===== src/rtl/core_if_fetch.sv =====
// Instruction fetch unit: issues word fetches, buffers responses in an in-order
// FIFO and presents them to decode; redirects flush the buffer and drop stale responses.
`ifndef CORE_XLEN
`define CORE_XLEN 32
`endif
`ifndef CORE_INST_WIDTH
`define CORE_INST_WIDTH 32
`endif

module core_if_fetch #(
   parameter logic [`CORE_XLEN-1:0] RESET_PC   = 32'h8000_0000,
   parameter int                    FIFO_DEPTH = 2
) (
   input  logic                        clk,
   input  logic                        rst_n,
   output logic                        o_ifu_req_valid,
   input  logic                        i_ifu_req_ready,
   output logic [`CORE_XLEN-1:0]       o_ifu_req_addr,
   input  logic                        i_ifu_rsp_valid,
   input  logic [`CORE_INST_WIDTH-1:0] i_ifu_rsp_data,
   input  logic                        i_ifu_rsp_err,
   output logic                        o_inst_valid,
   input  logic                        i_inst_ready,
   output logic [`CORE_INST_WIDTH-1:0] o_inst,
   output logic [`CORE_XLEN-1:0]       o_inst_pc,
   output logic                        o_inst_err,
   input  logic                        i_redirect_valid,
   input  logic [`CORE_XLEN-1:0]       i_redirect_pc
);
   localparam int XW    = `CORE_XLEN;
   localparam int IW    = `CORE_INST_WIDTH;
   localparam int SLOTS = 4;   // storage sized for the largest legal depth
   localparam int CW    = 3;
   localparam logic [CW-1:0] DEPTH_C  = CW'(FIFO_DEPTH);
   localparam logic [1:0]    LAST_PTR = 2'(FIFO_DEPTH - 1);

   logic [XW-1:0] fetch_pc_reg;
   logic [XW-1:0] deliver_pc_reg;
   logic [CW-1:0] outstanding_reg;
   logic [CW-1:0] drop_cnt_reg;
   logic [CW-1:0] fifo_count_reg;
   logic [1:0]    rd_ptr_reg;
   logic [1:0]    wr_ptr_reg;
   logic          halted_reg;
   logic [IW-1:0] data_mem [SLOTS];
   logic          err_mem  [SLOTS];

   logic [CW-1:0] in_use;
   logic          req_fire;
   logic          rsp_keep;
   logic          deq;
   logic [XW-1:0] redirect_base;
   logic [1:0]    rd_ptr_next;
   logic [1:0]    wr_ptr_next;
   logic          unused_pc_bits;

   assign in_use         = outstanding_reg + fifo_count_reg;
   assign redirect_base  = {i_redirect_pc[XW-1:2], 2'b00};
   assign unused_pc_bits = &{1'b1, i_redirect_pc[1:0]};

   // rst_n gates the request so nothing is offered while reset is held
   assign o_ifu_req_valid = rst_n & ~halted_reg & ~i_redirect_valid
                          & (in_use < DEPTH_C) & (drop_cnt_reg == '0);
   assign o_ifu_req_addr  = fetch_pc_reg;

   assign req_fire = o_ifu_req_valid & i_ifu_req_ready;
   assign rsp_keep = i_ifu_rsp_valid & (drop_cnt_reg == '0);
   assign deq      = o_inst_valid & i_inst_ready;

   assign rd_ptr_next = (rd_ptr_reg == LAST_PTR) ? 2'd0 : rd_ptr_reg + 2'd1;
   assign wr_ptr_next = (wr_ptr_reg == LAST_PTR) ? 2'd0 : wr_ptr_reg + 2'd1;

   assign o_inst_valid = (fifo_count_reg != '0);
   assign o_inst       = data_mem[rd_ptr_reg];
   assign o_inst_err   = err_mem[rd_ptr_reg];
   assign o_inst_pc    = deliver_pc_reg;

   always_ff @(posedge clk or negedge rst_n) begin
      if (!rst_n) begin
         fetch_pc_reg    <= RESET_PC;
         deliver_pc_reg  <= RESET_PC;
         outstanding_reg <= '0;
         drop_cnt_reg    <= '0;
         fifo_count_reg  <= '0;
         rd_ptr_reg      <= '0;
         wr_ptr_reg      <= '0;
         halted_reg      <= 1'b0;
      end else if (i_redirect_valid) begin
         fetch_pc_reg   <= redirect_base;
         deliver_pc_reg <= redirect_base;
         fifo_count_reg <= '0;
         rd_ptr_reg     <= '0;
         wr_ptr_reg     <= '0;
         halted_reg     <= 1'b0;
         // a response landing now is stale too, so it is not counted as a drop
         if (i_ifu_rsp_valid) begin
            outstanding_reg <= outstanding_reg - CW'(1);
            drop_cnt_reg    <= outstanding_reg - CW'(1);
         end else begin
            drop_cnt_reg    <= outstanding_reg;
         end
      end else begin
         if (req_fire)
            fetch_pc_reg <= fetch_pc_reg + XW'(4);
         case ({req_fire, i_ifu_rsp_valid})
            2'b10:   outstanding_reg <= outstanding_reg + CW'(1);
            2'b01:   outstanding_reg <= outstanding_reg - CW'(1);
            default: ;
         endcase
         if (i_ifu_rsp_valid && drop_cnt_reg != '0)
            drop_cnt_reg <= drop_cnt_reg - CW'(1);
         if (rsp_keep) begin
            wr_ptr_reg <= wr_ptr_next;
            if (i_ifu_rsp_err)
               halted_reg <= 1'b1;
         end
         if (deq) begin
            rd_ptr_reg     <= rd_ptr_next;
            deliver_pc_reg <= deliver_pc_reg + XW'(4);
         end
         fifo_count_reg <= fifo_count_reg + CW'(rsp_keep) - CW'(deq);
      end
   end

   always_ff @(posedge clk or negedge rst_n) begin
      if (!rst_n) begin
         for (int i = 0; i < SLOTS; i++) begin
            data_mem[i] <= '0;
            err_mem[i]  <= 1'b0;
         end
      end else if (rsp_keep && !i_redirect_valid) begin
         data_mem[wr_ptr_reg] <= i_ifu_rsp_data;
         err_mem[wr_ptr_reg]  <= i_ifu_rsp_err;
      end
   end

endmodule

===== config.mk =====
export PLATFORM = ihp-sg13g2
export DESIGN_NAME = core_if_fetch
export DESIGN_NICKNAME = d
export VERILOG_FILES = /design/src/rtl/core_if_fetch.sv
export SDC_FILE = /design/constraint.sdc
export NUM_CORES = 1
export LEC_CHECK = 0
export BUFFER_PORTS_ARGS = -buffer_cell sg13g2_buf_2
export CELL_PAD_IN_SITES_DETAIL_PLACEMENT = 1
export CELL_PAD_IN_SITES_GLOBAL_PLACEMENT = 1
export CORE_ASPECT_RATIO = 0.75
export CORE_MARGIN = 20
export CORE_UTILIZATION = 44
export CTS_BUF_LIST = sg13g2_buf_4
export CTS_CLUSTER_DIAMETER = 150
export DETAILED_ROUTE_END_ITERATION = 6
export PLACE_DENSITY = 0.83
export SYNTH_ARGS = -nofsm -noshare
export SYNTH_HDL_FRONTEND = slang
export SYNTH_SLANG_ARGS = --single-unit

===== constraint.sdc =====
create_clock -name clk -period 1.21 [get_ports clk]
set_input_delay 0.121 -clock clk [delete_from_list [all_inputs] [get_ports clk]]
set_output_delay 0.121 -clock clk [all_outputs]
set_load 0.005 [all_outputs]

==> impl_metrics.yaml, run 1 <==
status:
  failed_checks: "DRC, setup timing"
  status: "finished with violations"
yosys:
  synth_area_um2: 18260
  synth_most_common_cell: "dfrbpq_1"
  yosysTopAreaCellShare: 0.5526
  syn_avg_cell_area_um2: 22.55
  synth_top_area_cell: "dfrbpq_1"
  synthCells: 810
  ys_seq_area_frac: 0.5526
  ys_top_cells_by_count: "206 x dfrbpq_1, 154 x mux2_1, 45 x nand2_1"
  ys_ff_latch: 206
  ys.flop_type: "dfrbpq_1"
  synthDistinctLibCells: 34
  yosysWarnings: 1
  synth_area_leaders: "dfrbpq_1 55%, mux2_1 15%, mux4_1 6.9%"
timing:
  rsz0062_at_grt: "true"
  fin_crit_sh: 1.281
  tns_ps: -22710
  clock.fmax_mhz: 645.4
  slew_viol_final: 0
  max-slew-margin-rel: 0.8894
  finalCriticalPeriod_ps: 1549
  layout_setup_ws_ps: -339.4
  hold_viol_final: 0
  skew_ps: 36.98
  tightest_slew_ps: 277.4
  finalSetupViolCount: 220
  drv_fanout: 0
cells_and_area:
  num_antenna_cells: 0
  top_register: "data_mem"
  num-fill-cells: 2339
  seqCellArea_um2: 10120
  drive_gt1_frac: 0.2905
  fin_area_um2: 24440
  syn_to_final_growth_pct: 33.82
  largest_register_ffs: 128
  instances_no_fill: 1277
  multi_input_area_um2: 7688
  nets: 1347
die:
  die-area_um2: 59580
  rows: 45
  die_h_um: 216.4
  io_pins: 170
  die_x_um: 275.3
  tap_cells: 0
  core_um2: 39930
  initial_core_util: 0.4574
critical_path:
  r2r_end: "o_ifu_req_addr[15]"
  crit_path_start_kind: "flip-flop"
  crit_required_ps: 1480
  path_cells: "and2_2 -> xor2_1 -> a221oi_1 -> buf_8 -> buf_2 -> buf_16 -> buf_8 -> nor4_2 -> xor2_1 -> mux2_1"
  cpPeakStageDelay_ps: 210
  r2r_start: "outstanding_reg[0]"
  end_kind: "flip-flop"
  r2r_setup_slack_ps: -340
  crit_arrival_ps: 1820
  critPathSlowestCell: "dfrbpq_2"
  crit_fanout: 4
  crit_type: "flip-flop to flip-flop"
  rr_worst_depth: 10
global_routing:
  antenna_found_initial: 0
  grt_overflow: 0
  grtUsageTotal: 0.09780
  grt_max_degree: 9
  grt_pass1_vias: 8814
  grt_pass1_wl_um: 68900
route:
  drtPass1Iterations: 7
  detail-route-antenna-nets: 0
  route.detailed.drc: 2
  num_vias: 8383
  wl_per_cell_um: 38.36
  routed_wl_um: 48990
  vias_per_cell: 6.565
  first_iter_violations: 513
cts:
  clockBufferDepth: 3
  cts_buffers: 31
  clock-sinks: 206
  clock_latency_ps: 390
  cts_tree: "built"
  htreeDepth: 2
  clockRootBuffer: "buf_4"
  clk_pin_slew_ps: 60
power:
  vdd_drop_max_v: 0.009713
  p_leak_uw: 1.038
  finalPower_uw: 19890
  power_density_nw_per_um2: 813.9
placement:
  port_buffers: 163
  dp_hpwl_um: 32220
  pre_cts_ws_ps: -143.0
  placed_cell_area_um2: 21230
  gp_congestion: 0.5360
  place_inst: 1123
min_path:
  min_path_type: "input port to async pin"
flow_run:
  drv_cap: 0
cell usage in the layout (no fill, tap or decap), types with 22 or more instances in the layout:
| master | n |
|---|---|
| mux2_1 | 154 |
| xor2_1 | 23 |
| mux4_1 | 33 |
| nand2_1 | 36 |
| dlygate4sd3_1 | 63 |
| nand3_1 | 34 |
| buf_2 | 199 |
| xnor2_1 | 32 |
| buf_1 | 159 |
| o21ai_1 | 41 |
| inv_1 | 22 |
| buf_8 | 45 |
| buf_4 | 41 |
| dfrbpq_1 | 188 |
critical path: cells and delay by family, from the launching register on:
| family | cells | cell delay (ps) |
|---|---|---|
| buf+inv | 4 | 360 |
| xor+xnor | 2 | 310 |
| compound gates | 1 | 110 |
| mux | 1 | 140 |
| simple gates | 2 | 300 |
| flops | 1 | 210 |
cell families (layout without fill, tap and decap cells):
group	after synthesis	after routing	share of synthesized area
DFF	206	206	0.5526
xor gates and xnor gates	55	55	0.04371
AOI/OAI and AO/OA	72	72	0.03873
and+or+nand+nor	204	204	0.1050
buffers and inverters	85	549	0.03775
other	1	4	0.0003974
muxes	187	187	0.2218
stage by stage:
stage	util	hold WS (ps)
floorplan	-	218.0
global placement	0.5318	273.6
detailed placement	0.5318	281.0
CTS	0.5912	39.35
global route	0.6121	54.59
finish	0.6121	60.93
what timing repair did:
item,in CTS,in global routing
resized for setup,79,84
pin swaps,28,54
hold endpoints to repair,183,0
hold buffers,63,0
setup buffers,33,65
setup endpoints to repair,210,232
layer usage:
layer	track usage	wire (um)	vias up
Metal1	-	-	4030
Metal4	0.001429	1453	4
Metal2	0.2545	27650	4142
Metal5	0	1	-
Metal3	0.1468	19880	207
layout make-up:
type / count / area share
Clock buffer: 33 / 0.01960
Clock inverter: 1 / 0.0002970
Inverter: 23 / 0.005345
Multi-Input combinational cell: 518 / 0.3146
Sequential cell: 206 / 0.4143
Tie cell: 4 / 0.001188
Timing Repair Buffer: 492 / 0.2448
where the power goes:
part / internal (uW) / switching [uW] / total (uW)
clock: 1010 / 1550 / 2570
sequential: 10900 / 599 / 11500
combinational: 3520 / 2270 / 5790
how the worst max path moves through the flow:
stage	start	to	slack (ps)	cells past startpoint
2_1_floorplan	fifo_count_reg[0]	o_ifu_req_addr[3]	-90	11
3_3_place_gp	fifo_count_reg[0]	o_ifu_req_addr[28]	-110	8
3_5_place_dp	fifo_count_reg[0]	o_ifu_req_addr[15]	-140	8
4_1_cts	fifo_count_reg[0]	o_ifu_req_valid	-160	6
5_1_grt	outstanding_reg[2]	outstanding_reg[1]	-390	11
6_report	outstanding_reg[0]	o_ifu_req_addr[15]	-340	10
Power figures use the tool's default switching activity.
==> run 2, diff against run 1 <==
--- a/config.mk
+++ b/config.mk
@@ -5,16 +5,17 @@
 export SDC_FILE = /design/constraint.sdc
 export NUM_CORES = 1
 export LEC_CHECK = 0
+export ABC_AREA = 1
 export BUFFER_PORTS_ARGS = -buffer_cell sg13g2_buf_2
 export CELL_PAD_IN_SITES_DETAIL_PLACEMENT = 1
 export CELL_PAD_IN_SITES_GLOBAL_PLACEMENT = 1
 export CORE_ASPECT_RATIO = 0.75
 export CORE_MARGIN = 20
-export CORE_UTILIZATION = 44
+export CORE_UTILIZATION = 41
 export CTS_BUF_LIST = sg13g2_buf_4
 export CTS_CLUSTER_DIAMETER = 150
 export DETAILED_ROUTE_END_ITERATION = 6
-export PLACE_DENSITY = 0.83
+export PLACE_DENSITY = 0.82
 export SYNTH_ARGS = -nofsm -noshare
 export SYNTH_HDL_FRONTEND = slang
 export SYNTH_SLANG_ARGS = --single-unit
==> impl_metrics.yaml, run 2 <==
global_routing:
  grt_pass1_wl_um: 78500
  grt_max_degree: 9
  grt_pass1_vias: 10980
  grtUsageTotal: 0.1048
  grt_overflow: 0
  antenna_found_initial: 0
placement:
  place_inst: 1547
  dp_hpwl_um: 35990
  pre_cts_ws_ps: -1129
  gp_congestion: 0.5140
  port_buffers: 163
  placed_cell_area_um2: 21760
route:
  first_iter_violations: 556
  wl_per_cell_um: 34.13
  drtPass1Iterations: 5
  wl_metal3_um: 22000
  wl_metal4_um: 2870
  route.detailed.drc: 0
  routed_wl_um: 58770
  wl_metal2_um: 33890
  detail-route-antenna-nets: 0
  vias_per_cell: 6.304
  num_vias: 10860
yosys:
  synthDistinctLibCells: 27
  synth_most_common_cell: "nand2_1"
  synth_area_um2: 18300
  yosysTopAreaCellShare: 0.5514
  yosysWarnings: 1
  ys.flop_type: "dfrbpq_1"
  synth_top_area_cell: "dfrbpq_1"
  ys_seq_area_frac: 0.5514
  ys_top_cells_by_count: "215 x nand2_1, 206 x dfrbpq_1, 181 x a21oi_1"
  syn_avg_cell_area_um2: 15.52
  synth_area_leaders: "dfrbpq_1 55%, a21oi_1 9.0%, nand2_1 8.5%"
  synthCells: 1179
  ys_ff_latch: 206
critical_path:
  critPathSlowestCell: "nand4_1"
  crit_type: "flip-flop to flip-flop"
  path_buf_inv: 1
  end_kind: "flip-flop"
  path_cells: "nand2_2 -> nor2b_2 -> nand2_2 -> nor2_2 -> nand2_2 -> nor2_2 -> nand2_2 -> nor2_2 -> nand4_1 -> buf_4 -> nor3_2 -> nand4_1 -> nor2_2 -> nand2_2 -> nor2_2 -> nand3_1 -> nor3_2 -> nand3_1 -> nand2_1 -> nand3_1 -> nand2_1 -> nand2_1"
  crit_required_ps: 1490
  crit_path_start_kind: "flip-flop"
  critPathTopFamily: "simple AND/OR/NAND/NOR gates"
  cpPeakStageDelay_ps: 220
  crit_fanout: 4
  crit_arrival_ps: 2730
power:
  seq_power_share: 0.563
  p_comb_frac: 0.308
  clock_power_share: 0.128
  vdd_drop_max_v: 0.02997
  power_density_nw_per_um2: 753.8
  switching_power_uw: 5467
  swShare: 0.2629
  internal_power_uw: 15330
  p_leak_uw: 1.036
cells_and_area:
  num-fill-cells: 2730
  mostFrequentLayoutCells: "205 x buf_1, 200 x buf_2, 194 x dfrbpq_1"
  syn_to_final_growth_pct: 50.71
  largest_register_ffs: 128
  instances_no_fill: 1722
  drive_gt1_frac: 0.3798
  num_antenna_cells: 0
  fin_area_um2: 27590
  final_common_cell: "buf_1"
  top_register: "data_mem"
  nets: 1792
die:
  tap_cells: 0
  die_x_um: 284.0
  die_h_um: 223.0
  die-area_um2: 63320
  rows: 47
  io_pins: 170
  initial_core_util: 0.4233
  core_um2: 43240
timing:
  clock.fmax_mhz: 407.1
  fin_crit_sh: 2.030
  finalCriticalPeriod_ps: 2457
  slew_viol_final: 0
  rsz0062_at_grt: "true"
  layout_setup_ws_ps: -1247
  finalSetupViolCount: 221
  drv_fanout: 0
  hold_viol_final: 0
  max-slew-margin-rel: 0.8885
  skew_ps: 34.18
  tightest_slew_ps: 279.5
cts:
  clockBufferDepth: 3
  clock-sinks: 206
  clockRootBuffer: "buf_4"
  htreeDepth: 2
  clock_latency_ps: 390
  clk_pin_slew_ps: 60
  cts_buffers: 31
  cts_tree: "built"
status:
  failed_checks: "setup timing"
  status: "finished with violations"
flow_run:
  drv_cap: 0
min_path:
  min_path_type: "input port to flip-flop"
[run 2: per-layer routing]
metal,part of all wire,global-route usage
Metal3,0.37,0.1502
Metal2,0.58,0.2793
Metal4,0.049,0.006074
Metal5,0.00014,0
[run 2: repair_timing]
action | 4_1_cts | 5_1_grt
hold buffers | 55 | 2
setup endpoints to repair | 196 | 215
pin swaps | 56 | 85
gates resized for setup | 261 | 294
endpoints found under the hold margin | 150 | 4
setup buffers | 98 | 73
[run 2: worst paths after layout]
check                                 startpoint                 to  slack, ps  cells after the start
worst min register to register      data_mem[72]       data_mem[72]        300                      2
worst max-delay path                o_inst_pc[3]      o_inst_pc[31]      -1250                     22
worst min-delay path            i_redirect_pc[7]  o_ifu_req_addr[7]         30                      5
max in group asynchronous                  rst_n       o_inst_pc[6]        330                      5
worst max register to register      o_inst_pc[3]      o_inst_pc[31]      -1250                     22
min in group asynchronous                  rst_n       data_mem[97]        190                      3
[run 2: power groups by stage]
stage / Sequential [uW] / Combinational [uW] / Clock [uW]
final: 11700 / 6410 / 2670
after detailed placement: 11700 / 4230 / 0
after global routing: 11800 / 6890 / 2900
after global placement: 11600 / 4050 / 0
after floorplan: 11600 / 2020 / 0
after CTS: 11600 / 5470 / 2580
[run 2: cell families (layout without fill, tap and decap cells)]
logic type,Yosys count,in the layout,synth area share
mux,1,1,0.0009914
simple gates,385,385,0.1652
buf+inv,177,717,0.06176
xor+xnor,40,40,0.03172
compound gates,369,369,0.1885
other cells,1,4,0.0003966
flops,206,206,0.5514
[run 2: stage by stage]
| stage | TNS [ps] | hold slack, ps | power [uW] | util |
|---|---|---|---|---|
| after floorplan | -22580 | 218.0 | 13650 | - |
| after global placement | -21140 | 277.8 | 15680 | 0.5033 |
| after detailed placement | -28070 | 281.5 | 15920 | 0.5033 |
| after CTS | -29120 | 1.476 | 19650 | 0.5850 |
| after global routing | -63890 | 10.58 | 21600 | 0.6380 |
| final | -46680 | 30.13 | 20790 | 0.6380 |
[run 2: worst min-delay path: cells and delay by family]
| kind | cells | cell delay, ps |
|---|---|---|
| AND/OR/NAND/NOR | 1 | 40 |
| AO/OA/AOI/OAI | 2 | 100 |
| buffers and inverters | 2 | 120 |
[run 2: area by class of cell]
class	instances	area, um2	share of cell area
inverter	102	598.8	0.02170
sequential	206	10110	0.3666
timing repair buffer	581	8130	0.2947
clock buffer	33	479.0	0.01736
multi-input combinational	795	8228	0.2983
tie	4	29.03	0.001052
clock inverter	1	7.258	0.0002631
==> run 3, diff against run 2 <==
--- a/config.mk
+++ b/config.mk
@@ -9,7 +9,7 @@
 export BUFFER_PORTS_ARGS = -buffer_cell sg13g2_buf_2
 export CELL_PAD_IN_SITES_DETAIL_PLACEMENT = 1
 export CELL_PAD_IN_SITES_GLOBAL_PLACEMENT = 1
-export CORE_ASPECT_RATIO = 0.75
+export CORE_ASPECT_RATIO = 0.7
 export CORE_MARGIN = 20
 export CORE_UTILIZATION = 41
 export CTS_BUF_LIST = sg13g2_buf_4
==> impl_metrics.yaml, run 3 (synthesis results as in run 2) <==
cts:
  clockRootBuffer: "buf_4"
  clock-sinks: 206
  cts_tree: "built"
  clockBufferDepth: 3
  htreeDepth: 2
  clk_pin_slew_ps: 60
  clock_latency_ps: 400
  cts_buffers: 31
die:
  core_um2: 43820
  tap_cells: 0
  io_pins: 170
  die_h_um: 216.8
  die-area_um2: 63420
  die_x_um: 292.5
  initial_core_util: 0.4177
  rows: 46
cells_and_area:
  seqCellArea_um2: 10120
  multi_input_area_um2: 8314
  drive_gt1_frac: 0.3991
  post-route-util: 0.6523
  num-fill-cells: 2705
  mostFrequentLayoutCells: "215 x buf_2, 213 x buf_1, 192 x dfrbpq_1"
  syn_to_final_growth_pct: 56.15
  instances_no_fill: 1759
  top_register: "data_mem"
  largest_register_ffs: 128
  num_antenna_cells: 0
  nets: 1829
  final_common_cell: "buf_2"
min_path:
  min_path_cells: 3
  min_path_type: "input port to flip-flop"
  min-delay-start: "i_ifu_rsp_data[27]"
  holdPathEnd: "data_mem[27]"
global_routing:
  grt_max_degree: 9
  antenna_found_initial: 0
  grt_overflow: 0
  grt_pass1_vias: 11420
  grtUsageTotal: 0.1138
  grt_pass1_wl_um: 85160
critical_path:
  crit_required_ps: 1490
  critPathSlowestCell: "nand4_1"
  crit_type: "flip-flop to flip-flop"
  r2r_setup_slack_ps: -1480
  cpMostUsedCell: "nor3_2"
  crit_fanout: 5
  cpPeakStageDelay_ps: 210
  end_kind: "flip-flop"
  r2r_end: "o_ifu_req_addr[31]"
  crit_arrival_ps: 2970
  r2r_start: "o_ifu_req_addr[4]"
  rr_worst_depth: 18
  path_cells: "nand3_1 -> nor3_2 -> nand4_1 -> buf_2 -> nor3_2 -> nand4_1 -> buf_2 -> nor3_2 -> nand4_1 -> buf_2 -> nor3_2 -> nand4_1 -> nor3_2 -> nand3_1 -> nand2_1 -> nand3_1 -> nand2_1 -> nand2_2"
  crit_path_start_kind: "flip-flop"
route:
  detail-route-antenna-nets: 0
  num_vias: 11620
  drtPass1Iterations: 5
  vias_per_cell: 6.605
  route.detailed.drc: 0
  wl_per_cell_um: 37.49
  first_iter_violations: 788
  routed_wl_um: 65940
power:
  p_leak_uw: 1.027
  power_density_nw_per_um2: 745.7
  vdd_drop_max_v: 0.008336
timing:
  max-slew-margin-rel: 0.8769
  clock.fmax_mhz: 371.2
  rsz0062_at_grt: "true"
  layout_setup_ws_ps: -1484
  tightest_slew_ps: 308.7
  slew_viol_final: 0
  tns_ps: -60510
  drv_fanout: 0
  fin_crit_sh: 2.227
  skew_ps: 21.40
  finalCriticalPeriod_ps: 2694
  hold_viol_final: 0
  timing.hold.ws_ps: 4.811
  finalSetupViolCount: 226
placement:
  gp_congestion: 0.5105
  port_buffers: 163
  place_inst: 1562
  dp_hpwl_um: 37130
flow_run:
  drv_cap: 0
status:
  status: "finished with violations"
  failed_checks: "setup timing"
[run 3: cell count changes in the layout (fill, tap and decap cells not counted), sizes merged]
cell / before / now
buf: 557 / 591
dlygate4sd3: 57 / 60
[run 3: through the flow]
step           area [um2]  setup WS, ps  total power (uW)
3_3_place_gp        22000         -1079             15800
3_5_place_dp        22000         -1152             16050
2_1_floorplan       18420         -1151             13650
5_1_grt             28580         -1670             22050
6_report            28580         -1484             21310
4_1_cts             26100         -1004             19890
[run 3: worst max-delay path, delay by kind of cell, from the launching register on]
kind | cells | cell delay (ps)
AND/OR/NAND/NOR | 15 | 1940
buffers and inverters | 3 | 430
flip-flops | 1 | 200
[run 3: power breakdown]
group	internal, uW	total, uW	switching (uW)
Clock	1020	2790	1770
Sequential	11000	11800	734
Combinational	3380	6760	3380
Total	15400	21300	5890
[run 3: how the worst max path moves through the flow]
stage                       from            endpoint  slack [ps]  cells past startpoint
2_1_floorplan  o_ifu_req_addr[2]  o_ifu_req_addr[31]       -1150                     15
3_3_place_gp        o_inst_pc[3]       o_inst_pc[31]       -1080                     22
3_5_place_dp        o_inst_pc[3]       o_inst_pc[30]       -1150                     20
4_1_cts        o_ifu_req_addr[3]  o_ifu_req_addr[31]       -1000                     18
5_1_grt        o_ifu_req_addr[4]  o_ifu_req_addr[31]       -1670                     18
6_report       o_ifu_req_addr[4]  o_ifu_req_addr[31]       -1480                     18
[run 3: final cells by class]
cell class,count,share of cell area
Clock buffer,33,0.01676
Tie cell,4,0.001016
Sequential cell,206,0.3540
Clock inverter,1,0.0002539
Timing Repair Buffer,618,0.3165
Multi-Input combinational cell,795,0.2909
Inverter,102,0.02057
[run 3: layer usage]
| layer | GRT usage | routed length [um] | part of all wire |
|---|---|---|---|
| Metal4 | 0.008756 | 4026 | 0.061 |
| Metal5 | 0 | 0 | 0 |
| Metal3 | 0.1607 | 24370 | 0.37 |
| Metal2 | 0.3010 | 37540 | 0.57 |
[run 3: repair_timing]
action	CTS	global route
hold buffers	57	3
endpoints found under the hold margin	157	3
pin swaps	62	85
gates resized for setup	278	324
setup endpoints to repair	216	228
setup buffers	127	58
